$ cat config.mk
export PLATFORM = asap7
export DESIGN_NAME = quad_step_gen
export DESIGN_NICKNAME = d
export VERILOG_FILES = /design/src/rtl/quad_step_gen.sv
export SDC_FILE = /design/constraint.sdc
export NUM_CORES = 1
export LEC_CHECK = 0
export BUFFER_PORTS_ARGS = -buffer_cell BUFx4_ASAP7_75t_R
export CAP_MARGIN = 20
export CORE_MARGIN = 0.75
export CORE_UTILIZATION = 61
export CORNER = TC
export CTS_CLUSTER_DIAMETER = 15
export DETAILED_ROUTE_END_ITERATION = 10
export PLACE_DENSITY = 0.84
export SLEW_MARGIN = 10
export SYNTH_ARGS = -nofsm -noshare
export SYNTH_HDL_FRONTEND = slang
export SYNTH_SLANG_ARGS = --single-unit
$ cat constraint.sdc
# times in ps, capacitances in fF
create_clock -name CLK -period 680 [get_ports CLK]
set_input_delay 102 -clock CLK [delete_from_list [all_inputs] [get_ports CLK]]
set_output_delay 102 -clock CLK [all_outputs]
set_load 2 [all_outputs]
$ cat src/rtl/quad_step_gen.sv
// Quadrature A/B front end: synchronise, glitch-filter, decode Gray steps into
// a single-cycle count-enable pulse plus direction, flagging illegal jumps.
module quad_step_gen #(
    parameter int SYNC_STAGES = 2,
    parameter int FILT_LEN    = 3
) (
    input  logic       CLK,
    input  logic       CD,
    input  logic       A,
    input  logic       B,
    input  logic       EN,
    input  logic       CS,
    output logic       CNT_EN,
    output logic       DNUP,
    output logic       ERR,
    output logic [1:0] QST
);

    localparam int CW = $clog2(FILT_LEN + 1);
    localparam logic [CW-1:0] CNT_LAST = CW'(FILT_LEN - 1);
    localparam logic [CW-1:0] CNT_ONE  = CW'(1);

    typedef enum logic {
        ST_INIT  = 1'b0,
        ST_TRACK = 1'b1
    } state_t;

    state_t state_r, state_s;

    logic [SYNC_STAGES-1:0] sync_a_r, sync_b_r;
    logic [CW-1:0]          cnt_a_r, cnt_b_r, init_cnt_r;
    logic                   step_r, dir_r, bad_r;
    logic                   sa_s, sb_s, diff_a_s, diff_b_s, acc_a_s, acc_b_s;
    logic                   settled_s, step_s, dir_s, bad_s;
    logic [1:0]             qst_next_s, delta_s;

    // Position of {A,B} along the up-count ring 00 -> 10 -> 11 -> 01.
    function automatic logic [1:0] ring_pos(input logic [1:0] ab);
        return {ab[0], ab[1] ^ ab[0]};
    endfunction

    // Input synchroniser chains.
    always_ff @(posedge CLK or posedge CD) begin
        if (CD) begin
            sync_a_r <= '0;
            sync_b_r <= '0;
        end else begin
            sync_a_r <= {sync_a_r[SYNC_STAGES-2:0], A};
            sync_b_r <= {sync_b_r[SYNC_STAGES-2:0], B};
        end
    end

    // Filter acceptance decisions and the resulting next filtered state.
    always_comb begin
        sa_s       = sync_a_r[SYNC_STAGES-1];
        sb_s       = sync_b_r[SYNC_STAGES-1];
        diff_a_s   = (sa_s != QST[1]);
        diff_b_s   = (sb_s != QST[0]);
        acc_a_s    = diff_a_s && (cnt_a_r == CNT_LAST) && !CS;
        acc_b_s    = diff_b_s && (cnt_b_r == CNT_LAST) && !CS;
        qst_next_s = {(acc_a_s ? sa_s : QST[1]), (acc_b_s ? sb_s : QST[0])};
        // Whole chain must agree so stale reset zeros are not mistaken for a level.
        settled_s  = (sync_a_r == {SYNC_STAGES{QST[1]}}) &&
                     (sync_b_r == {SYNC_STAGES{QST[0]}});
    end

    // Per-channel glitch filter counters and the filtered state.
    always_ff @(posedge CLK or posedge CD) begin
        if (CD) begin
            cnt_a_r <= '0;
            cnt_b_r <= '0;
            QST     <= 2'b00;
        end else if (CS) begin
            cnt_a_r <= '0;
            cnt_b_r <= '0;
        end else begin
            cnt_a_r <= (!diff_a_s || acc_a_s) ? '0 : cnt_a_r + CNT_ONE;
            cnt_b_r <= (!diff_b_s || acc_b_s) ? '0 : cnt_b_r + CNT_ONE;
            QST     <= qst_next_s;
        end
    end

    // FSM state register and INIT stability counter.
    always_ff @(posedge CLK or posedge CD) begin
        if (CD) begin
            state_r    <= ST_INIT;
            init_cnt_r <= '0;
        end else begin
            state_r <= state_s;
            if (CS || (state_r != ST_INIT) || !settled_s) begin
                init_cnt_r <= '0;
            end else begin
                init_cnt_r <= init_cnt_r + CNT_ONE;
            end
        end
    end

    // Next state and step classification of each filtered-state update.
    always_comb begin
        state_s = state_r;
        step_s  = 1'b0;
        dir_s   = 1'b0;
        bad_s   = 1'b0;
        delta_s = ring_pos(qst_next_s) - ring_pos(QST);
        case (state_r)
            ST_INIT: begin
                if (CS) begin
                    state_s = ST_INIT;
                end else if (acc_a_s || acc_b_s) begin
                    state_s = ST_TRACK;
                end else if (settled_s && (init_cnt_r == CNT_LAST)) begin
                    state_s = ST_TRACK;
                end else begin
                    state_s = ST_INIT;
                end
            end
            ST_TRACK: begin
                if (CS) begin
                    state_s = ST_INIT;
                end else if (acc_a_s || acc_b_s) begin
                    case (delta_s)
                        2'd1:    step_s = 1'b1;
                        2'd3: begin
                            step_s = 1'b1;
                            dir_s  = 1'b1;
                        end
                        2'd2:    bad_s  = 1'b1;
                        default: step_s = 1'b0;
                    endcase
                end else begin
                    state_s = ST_TRACK;
                end
            end
            default: state_s = ST_INIT;
        endcase
    end

    // Registered step pipeline and outputs; CS wins over any pending event.
    always_ff @(posedge CLK or posedge CD) begin
        if (CD) begin
            step_r <= 1'b0;
            dir_r  <= 1'b0;
            bad_r  <= 1'b0;
            CNT_EN <= 1'b0;
            DNUP   <= 1'b0;
            ERR    <= 1'b0;
        end else if (CS) begin
            step_r <= 1'b0;
            dir_r  <= 1'b0;
            bad_r  <= 1'b0;
            CNT_EN <= 1'b0;
            ERR    <= 1'b0;
        end else begin
            step_r <= step_s;
            dir_r  <= dir_s;
            bad_r  <= bad_s;
            CNT_EN <= step_r & EN;
            if (step_r) begin
                DNUP <= dir_r;
            end
            if (bad_r) begin
                ERR <= 1'b1;
            end
        end
    end

endmodule
==> results.json, run 1 <==
{
  "p_seq_share_pct": 38.0,
  "drc": 0,
  "clk_path_buf_depth": 2,
  "setup_violations": 0,
  "num_vias": 815,
  "cts_tree": "done",
  "pin_count_of_the_biggest_net_entering_global_routing": 20,
  "timing.final.max_slew_violations": 0,
  "finalWirelength_um": 200,
  "post_synth_most_frequent_cells": "DFFASRHQNx1_ASAP7_75t_R (19), INVx1_ASAP7_75t_R (14), AND3x1_ASAP7_75t_R (5), AND4x1_ASAP7_75t_R (5)",
  "number_of_nets_still_failing_antenna_checks_after_routing": 0,
  "die_h_um": 6.25,
  "synthArstFlopShare_pct": 100,
  "p_clk_share_pct": 15.0,
  "synthToLayoutAreaGrowth_pct": 20.4,
  "post_synth_main_area_contributors": "DFFASRHQNx1_ASAP7_75t_R (52%), INVx1_ASAP7_75t_R (4.5%), AND4x1_ASAP7_75t_R (3.7%)",
  "rsz0062_at_grt": "false",
  "wire_length_of_the_first_global_routing_pass_um": 336,
  "floorplan.rows": 17,
  "p_sw_mw": 0.0399,
  "max_capacitance_violation_total": 0,
  "timing_worst_slew_pin_value_ps": 151,
  "grt_overflow": 0,
  "detailed_place.area_um2": 16.3,
  "multi_input_comb_area_um2": 5.39,
  "fin_crit_sh_pct": 42.4,
  "cp_data_arrival_time_ps": 186,
  "worst_vdd_ir_mv": 2.20,
  "synthMostInstantiatedCell": "DFFASRHQNx1_ASAP7_75t_R",
  "status": "finished clean",
  "total_die_area_um2": 39.0,
  "iteration_0_drc_markers": 7,
  "synthesis.area_um2": 13.7,
  "end_kind": "primary output",
  "synthFlopType": "DFFASRHQNx1_ASAP7_75t_R",
  "cts_h_tree_lvls": 1,
  "ff_latch_area_um2": 7.20,
  "finalHoldViolCount": 0,
  "syn_area_per_cell_um2": 0.162,
  "viasPerCell": 5.47,
  "clock_skew_ps": 3.78,
  "layout_min_cycle_time_ps": 288,
  "grt_usage_pct": 7.55,
  "report.power.total_mw": 0.105,
  "final.setup.tns_ps": 0,
  "post_dp_hpwl_um": 161,
  "post_route_cells_drive_above_1_share_pct": 32.2,
  "critPathKind": "reg -> out",
  "path_clk_slew_ps": 30,
  "clk_latency_ps": 46,
  "slew_headroom_pct": 52.8,
  "number_of_instances_resized_during_post_cts_repair": 0,
  "power.combinational.fraction_pct": 47.0,
  "sw_ratio_pct": 38.2,
  "p_leak_nw": 10.1,
  "start_kind": "register",
  "drtPass1Iterations": 4,
  "diodes": 0,
  "initial_core_util_pct": 63.8,
  "synth_seq_cells": 19,
  "floorplan.die.width_um": 6.25,
  "cts_inserted_buffers": 3,
  "critical_path_peak_fanout": 6,
  "io_pins": 11,
  "finalInstanceArea_um2": 16.5,
  "power_density_mw_per_mm2": 6320,
  "p_int_mw": 0.0647,
  "post-synth-top-area-cell": "DFFASRHQNx1_ASAP7_75t_R",
  "detail_route.wl_per_cell_um": 1.34,
  "postCtsHoldBufs": 0,
  "post-synth-top-area-fraction_pct": 52.4,
  "cts.sinks": 19,
  "finish.net_count": 122,
  "syn-instance-count": 85,
  "grt_pass1_vias": 770,
  "core-area_um2": 21.6,
  "dp_worst_setup_slack_ps": 391,
  "portbufs": 10,
  "min-delay-path-class": "reg -> reg",
  "yosysSeqAreaShare_pct": 52.4,
  "postCtsSetupBuffers": 0,
  "yosys_warnings": 1,
  "root_buffer_selected_by_cts": "BUFx2_ASAP7_75t_R",
  "maxClockFrequency_mhz": 3470,
  "fill_cells": 95,
  "crit_required_ps": 578,
  "setup_ws_ps": 392,
  "gp_congestion": 0.493,
  "netlist-cell-type-count": 27
}
-- final timing paths --
path / startpoint / endpoint / slack (ps) / cells past startpoint
hold reg to reg: bad_r / ERR / 52 / 1
min in group asynchronous: CD / dir_r / 94 / 2
max in group asynchronous: CD / sync_a_r[0] / 556 / 2
setup reg to reg: QST[1] / state_r / 436 / 5
hold / removal: bad_r / ERR / 52 / 1
setup / recovery: QST[1] / QST[1] / 392 / 2
-- power groups by stage --
stage | Sequential, mW | Combinational, mW | Clock [mW]
6_report | 0.0397 | 0.0491 | 0.0157
5_1_grt | 0.0403 | 0.0514 | 0.0171
4_1_cts | 0.0397 | 0.0492 | 0.0160
3_5_place_dp | 0.0405 | 0.0490 | 0
3_3_place_gp | 0.0403 | 0.0483 | 0
2_1_floorplan | 0.0378 | 0.0450 | 0
-- flip-flops by register name, summed over array words and instances (netlist names), 2 cells and up --
| name | count |
|---|---|
| QST | 2 |
| cnt_a_r | 2 |
| cnt_b_r | 2 |
| init_cnt_r | 2 |
| sync_a_r | 2 |
| sync_b_r | 2 |
-- per-stage QoR --
stage	hold WS, ps	util, %	std cells
finish	52.3	76.7	149
global route	55.2	76.7	149
CTS	53.1	76.7	149
detailed placement	54.5	75.4	145
global placement	54.2	75.4	145
floorplan	51.3	-	103
-- routing by layer --
| layer | vias up | share of wire (%) | wire (um) | track usage, % |
|---|---|---|---|---|
| M5 | 0 | 1.0 | 2 | 1.94 |
| M1 | 320 | - | - | - |
| M3 | 45 | 56 | 113 | 16.8 |
| M6 | 0 | 0 | 0 | 0 |
| M4 | 5 | 9.0 | 18 | 2.92 |
| M2 | 445 | 33 | 65 | 15.0 |
| M7 | - | 0 | 0 | 0 |
-- cells in the final DEF (no fill, tap or decap), types with 2 or more instances in the layout --
master and count:
XNOR2x2_ASAP7_75t_R 3, AND2x2_ASAP7_75t_R 4, INVx1_ASAP7_75t_R 14, AOI21x1_ASAP7_75t_R 2
OR3x1_ASAP7_75t_R 2, AO221x2_ASAP7_75t_R 2, AND4x1_ASAP7_75t_R 5, TIEHIx1_ASAP7_75t_R 19
XOR2x2_ASAP7_75t_R 3, NOR2x1_ASAP7_75t_R 4, DFFASRHQNx1_ASAP7_75t_R 19, OR4x1_ASAP7_75t_R 2
BUFx2_ASAP7_75t_R 4, BUFx4_ASAP7_75t_R 10, OA21x2_ASAP7_75t_R 3, INVx3_ASAP7_75t_R 2
AND3x1_ASAP7_75t_R 5, AO31x2_ASAP7_75t_R 2
-- final cells by class --
cell class                 count  share of cell area, %
timing repair buffer          10                   6.17
sequential                    19                   43.5
clock buffer                   4                   1.76
inverter                      17                   4.93
tie                           19                   5.02
tap                           34                   5.99
multi-input combinational     46                   32.6
-- kinds of logic (layout without fill, tap and decap cells) --
kind of cell              count (synthesis)  count (layout)  share of synthesized area, %
AOI/OAI and AO/OA                        13              13                          13.1
xor gates and xnor gates                  6               6                          7.00
buffers and inverters                    19              31                          8.06
DFF                                      19              19                          52.4
other                                     1              19                         0.318
and+or+nand+nor                          27              27                          19.1
-- critical path, stage by stage (launching register included) --
cell	delay, ps
DFFASRHQNx1_ASAP7_75t_R	92
INVx3_ASAP7_75t_R	20
BUFx4_ASAP7_75t_R	29
Note: power is estimated with default switching activity, not from simulation.
==> inputs of run 2 (changes only) <==
Settings changed: CORE_UTILIZATION 61 to 57, PLACE_DENSITY 0.84 to 0.79.
Clock period 680 ps to 280 ps, I/O delays scaled along.
==> results.json, run 2 (same netlist as run 1, synthesis figures left out) <==
{
  "slew_headroom_pct": 51.7,
  "timing_worst_slew_pin_value_ps": 155,
  "number_of_instances_resized_during_post_cts_repair": 0,
  "grt_pass1_vias": 863,
  "final.setup.tns_ps": 0,
  "clock_skew_ps": 4.78,
  "p_leak_nw": 10.4,
  "finish.net_count": 124,
  "portbufs": 10,
  "pin_count_of_the_biggest_net_entering_global_routing": 20,
  "floorplan.rows": 17,
  "reg2reg_slack_ps": 38,
  "min-delay-start": "B",
  "finalHoldViolCount": 0,
  "gp_congestion": 0.487,
  "layout_min_cycle_time_ps": 242,
  "number_of_nets_still_failing_antenna_checks_after_routing": 0,
  "cts.sinks": 19,
  "worst_vdd_ir_mv": 5.75,
  "m4_wirelength_um": 17,
  "clk_latency_ps": 47,
  "min-delay-path-class": "in -> reg",
  "rr_startpoint": "QST[1]",
  "root_buffer_selected_by_cts": "BUFx2_ASAP7_75t_R",
  "die_h_um": 6.41,
  "num_vias": 861,
  "finalInstanceArea_um2": 16.8,
  "r2r.worst_path.cells": 5,
  "cts_inserted_buffers": 3,
  "setup_violations": 0,
  "cts_h_tree_lvls": 1,
  "viasPerCell": 5.70,
  "io_pins": 11,
  "total_die_area_um2": 41.1,
  "post_route_cells_drive_above_1_share_pct": 33.3,
  "hold_path_end": "sync_b_r[0]",
  "path_clk_slew_ps": 34,
  "most-common-layout-cells": "DFFASRHQNx1_ASAP7_75t_R (19), TIEHIx1_ASAP7_75t_R (19), INVx1_ASAP7_75t_R (14)",
  "floorplan.die.width_um": 6.41,
  "fin_crit_sh_pct": 86.5,
  "drtPass1Iterations": 3,
  "rr_endpoint": "dir_r",
  "post_dp_hpwl_um": 163,
  "grt_usage_pct": 7.00,
  "end_kind": "register",
  "final_cell_count_no_fill": 151,
  "cts_tree": "done",
  "start_kind": "register",
  "core-area_um2": 22.3,
  "critPathLaunch": "QST[1]",
  "diodes": 0,
  "final_core_util_pct": 75.4,
  "crit_required_ps": 312,
  "timing.final.max_slew_violations": 0,
  "iteration_0_drc_markers": 13,
  "wire_length_of_the_first_global_routing_pass_um": 364,
  "critical_path_peak_fanout": 6,
  "drt-m2-wl_um": 69,
  "placedCellCount": 145,
  "status": "finished clean",
  "power_density_mw_per_mm2": 16000,
  "grt_overflow": 0,
  "cp_data_arrival_time_ps": 274,
  "clk_path_buf_depth": 2,
  "max_capacitance_violation_total": 0,
  "drc": 0,
  "finalWirelength_um": 207,
  "hold_path_depth": 2,
  "critPathKind": "reg -> reg",
  "detailed_place.area_um2": 16.3,
  "initial_core_util_pct": 61.6,
  "detailroute.wirelength.m3_um": 112,
  "synthToLayoutAreaGrowth_pct": 22.4,
  "maxClockFrequency_mhz": 4130,
  "detail_route.wl_per_cell_um": 1.37,
  "rsz0062_at_grt": "false"
}
==> run 2: worst max-delay path, cell delays in order, from the launching register on <==
cell and delay (ps):
DFFASRHQNx1_ASAP7_75t_R 90, INVx3_ASAP7_75t_R 20, AO31x2_ASAP7_75t_R 28, AO221x2_ASAP7_75t_R 36
AND4x1_ASAP7_75t_R 32, OA21x2_ASAP7_75t_R 21
==> run 2: final cells by class <==
cell class	instances	area (um2)
Clock buffer	4	0.423
Fill cell	110	5.48
Inverter	17	0.816
Multi-Input combinational cell	46	5.39
Sequential cell	19	7.20
Tap cell	34	0.991
Tie cell	19	0.831
Timing Repair Buffer	12	1.17
==> run 2: how the worst max path moves through the flow <==
| stage | to | slack [ps] |
|---|---|---|
| floorplan | dir_r | 49 |
| global placement | dir_r | 47 |
| detailed placement | dir_r | 44 |
| CTS | dir_r | 39 |
| global route | dir_r | 33 |
| finish | dir_r | 38 |
==> run 2: where the power goes <==
part | leakage, nW | total, mW | switching, mW | internal [mW]
clock network | 0.512 | 0.0508 | 0.0249 | 0.0260
registers | 2.99 | 0.0961 | 0.0189 | 0.0772
logic | 6.94 | 0.121 | 0.0559 | 0.0656
total | 10.4 | 0.268 | 0.0996 | 0.169
==> run 2: repair_timing <==
| action | CTS | global route |
|---|---|---|
| hold buffers | 2 | 0 |
| hold endpoints to repair | 2 | 0 |
| setup buffers | 0 | 0 |
==> run 2: metrics by stage <==
step	setup WS [ps]	power (mW)	hold slack [ps]
2_1_floorplan	49.5	0.201	31.6
3_3_place_gp	46.6	0.215	52.2
3_5_place_dp	43.8	0.219	52.6
4_1_cts	38.5	0.269	13.6
5_1_grt	32.7	0.279	10.9
6_report	37.9	0.268	14.6
==> run 2: routing by layer <==
layer | vias up | track usage [%] | share of wire, %
M7 | - | 0 | 0
M6 | 0 | 0 | 0
M5 | 0 | 3.27 | 3.4
M4 | 9 | 1.93 | 8.2
M3 | 58 | 15.1 | 54
M2 | 470 | 13.9 | 33
M1 | 324 | - | -
==> inputs of run 3 (changes only) <==
Settings changed: ABC_AREA set to 1.
==> results.json, run 3 <==
{
  "synthMostInstantiatedCell": "DFFASRHQNx1_ASAP7_75t_R",
  "synthFlopType": "DFFASRHQNx1_ASAP7_75t_R",
  "detail_route.wl_per_cell_um": 1.24,
  "max_capacitance_violation_total": 0,
  "path_clk_slew_ps": 32,
  "layout_min_cycle_time_ps": 255,
  "status": "finished clean",
  "final.setup.tns_ps": 0,
  "critical_path_peak_fanout": 3,
  "netlist-cell-type-count": 22,
  "number_of_nets_still_failing_antenna_checks_after_routing": 0,
  "cp_data_arrival_time_ps": 284,
  "clk_latency_ps": 46,
  "synthArstFlopShare_pct": 100,
  "post_synth_main_area_contributors": "DFFASRHQNx1_ASAP7_75t_R (50%), OAI21x1_ASAP7_75t_R (7.3%), XOR2x2_ASAP7_75t_R (5.6%)",
  "cp_common_cell": "NAND2x2_ASAP7_75t_R",
  "io_pins": 11,
  "drtPass1Iterations": 2,
  "synthesis.area_um2": 14.3,
  "clk_path_buf_depth": 2,
  "most-common-layout-cells": "DFFASRHQNx1_ASAP7_75t_R (19), TIEHIx1_ASAP7_75t_R (19), INVx1_ASAP7_75t_R (18)",
  "total_die_area_um2": 42.4,
  "timing_worst_slew_pin_value_ps": 154,
  "initial_core_util_pct": 59.4,
  "worst_path_largest_cell_delay_ps": 74,
  "syn_area_per_cell_um2": 0.151,
  "finish.net_count": 136,
  "grt_usage_pct": 7.05,
  "synthToLayoutAreaGrowth_pct": 23.0,
  "wire_length_of_the_first_global_routing_pass_um": 368,
  "crit_required_ps": 309,
  "viasPerCell": 5.29,
  "post_synth_most_frequent_cells": "DFFASRHQNx1_ASAP7_75t_R (19), INVx1_ASAP7_75t_R (18), NAND2x1_ASAP7_75t_R (9), OAI21x1_ASAP7_75t_R (9)",
  "yosys_warnings": 1,
  "gp_congestion": 0.498,
  "cts_h_tree_lvls": 1,
  "die_h_um": 6.51,
  "end_kind": "register",
  "post_route_cells_drive_above_1_share_pct": 27.9,
  "worst_vdd_ir_mv": 7.06,
  "finalWirelength_um": 205,
  "floorplan.die.width_um": 6.51,
  "report.power.total_mw": 0.247,
  "core-area_um2": 24.1,
  "drc": 0,
  "grt_overflow": 0,
  "post-synth-top-area-cell": "DFFASRHQNx1_ASAP7_75t_R",
  "slew_headroom_pct": 51.8,
  "maxClockFrequency_mhz": 3930,
  "pin_count_of_the_biggest_net_entering_global_routing": 20,
  "final.hold.worst_slack_ps": 13.5,
  "yosysSeqAreaShare_pct": 50.3,
  "synth_seq_cells": 19,
  "post_dp_hpwl_um": 164,
  "num_vias": 873,
  "rsz0062_at_grt": "false",
  "floorplan.rows": 18,
  "timing.final.max_slew_violations": 0,
  "start_kind": "register",
  "diodes": 0,
  "cts.sinks": 19,
  "power_density_mw_per_mm2": 14000,
  "clock_skew_ps": 4.25,
  "cp_slowest_cell": "DFFASRHQNx1_ASAP7_75t_R",
  "setup_violations": 0,
  "crit_path_cell_trace": "INVx1 -> NOR2x1 -> NAND3x1 -> NAND2x2 -> NAND2x2 -> AOI21x1 -> XOR2x1 -> NOR2x2",
  "cts_tree": "done",
  "finalHoldViolCount": 0,
  "cts_inserted_buffers": 3,
  "root_buffer_selected_by_cts": "BUFx2_ASAP7_75t_R",
  "post-synth-top-area-fraction_pct": 50.3,
  "p_leak_nw": 10.9,
  "fin_crit_sh_pct": 91.0,
  "portbufs": 10,
  "min-delay-path-class": "in -> reg",
  "critPathKind": "reg -> reg",
  "iteration_0_drc_markers": 10,
  "number_of_instances_resized_during_post_cts_repair": 0,
  "syn-instance-count": 95,
  "grt_pass1_vias": 862
}
[run 3: changes by cell type after synthesis, sizes merged, moves of 3 or more]
cell   previous run  this run
XNOR2             3         0
OAI21             1         9
INV              17        22
XOR2              3         6
OA21              3         0
AND2              5         2
NAND2             1        14
AND4              5         2
[run 3: cell type report]
| class | instances | area, um2 |
|---|---|---|
| Clock buffer | 4 | 0.292 |
| Fill cell | 117 | 6.52 |
| Inverter | 22 | 1.06 |
| Multi-Input combinational cell | 52 | 5.93 |
| Sequential cell | 19 | 7.20 |
| Tap cell | 36 | 1.05 |
| Tie cell | 19 | 0.831 |
| Timing Repair Buffer | 13 | 1.25 |
[run 3: routing by layer]
| layer | vias to the layer above | GRT usage [%] | wire length [um] |
|---|---|---|---|
| M1 | 336 | - | - |
| M2 | 495 | 14.8 | 77 |
| M3 | 34 | 14.9 | 109 |
| M4 | 8 | 2.02 | 13 |
| M5 | 0 | 2.82 | 5 |
| M6 | 0 | 0 | 0 |
| M7 | - | 0 | 0 |
[run 3: cells by family (layout without fill, tap and decap cells)]
kind of cell,Yosys count,count (layout),share of synthesized area [%]
XOR/XNOR,6,6,6.82
flip-flops,19,19,50.3
other,1,19,0.305
buffers and inverters,23,39,8.04
AO/OA/AOI/OAI,15,15,12.0
AND/OR/NAND/NOR,31,31,22.6
[run 3: per-stage QoR]
step / cell area, um2 / util, % / setup slack, ps / cells
floorplan: 15.1 / - / 40.4 / 113
global placement: 17.2 / 71.2 / 31.7 / 159
detailed placement: 17.2 / 71.2 / 29.2 / 159
CTS: 17.6 / 73.0 / 26.5 / 165
global route: 17.6 / 73.0 / 15.4 / 165
finish: 17.6 / 73.0 / 25.3 / 165
[run 3: final timing paths]
kind                       startpoint           to  slack (ps)  depth (start not counted)
min in group asynchronous          CD         DNUP          35                          2
setup / recovery           cnt_a_r[0]        dir_r          25                          8
setup reg to reg           cnt_a_r[0]        dir_r          25                          8
hold / removal                     CS          ERR          13                          2
max in group asynchronous          CD  sync_b_r[0]         215                          2
hold reg to reg                 bad_r          ERR          51                          1
[run 3: report_power, final]
part	switching [mW]	leakage [nW]	internal, mW
Sequential	0.0156	2.97	0.0723
Clock	0.0240	0.273	0.0146
Combinational	0.0687	7.62	0.0522
[run 3: worst max-delay path: cells and delay by family (launching register included)]
kind	cells	cell delay, ps
AND/OR/NAND/NOR	5	87
AO/OA/AOI/OAI	1	20
XOR/XNOR	1	33
buffers and inverters	1	22
flip-flops	1	74
[run 3: timing repair]
action | in CTS | in global routing
setup buffers | 0 | 0
setup endpoints to repair | 0 | 0
hold buffers | 2 | 0
hold endpoints to repair | 2 | 0
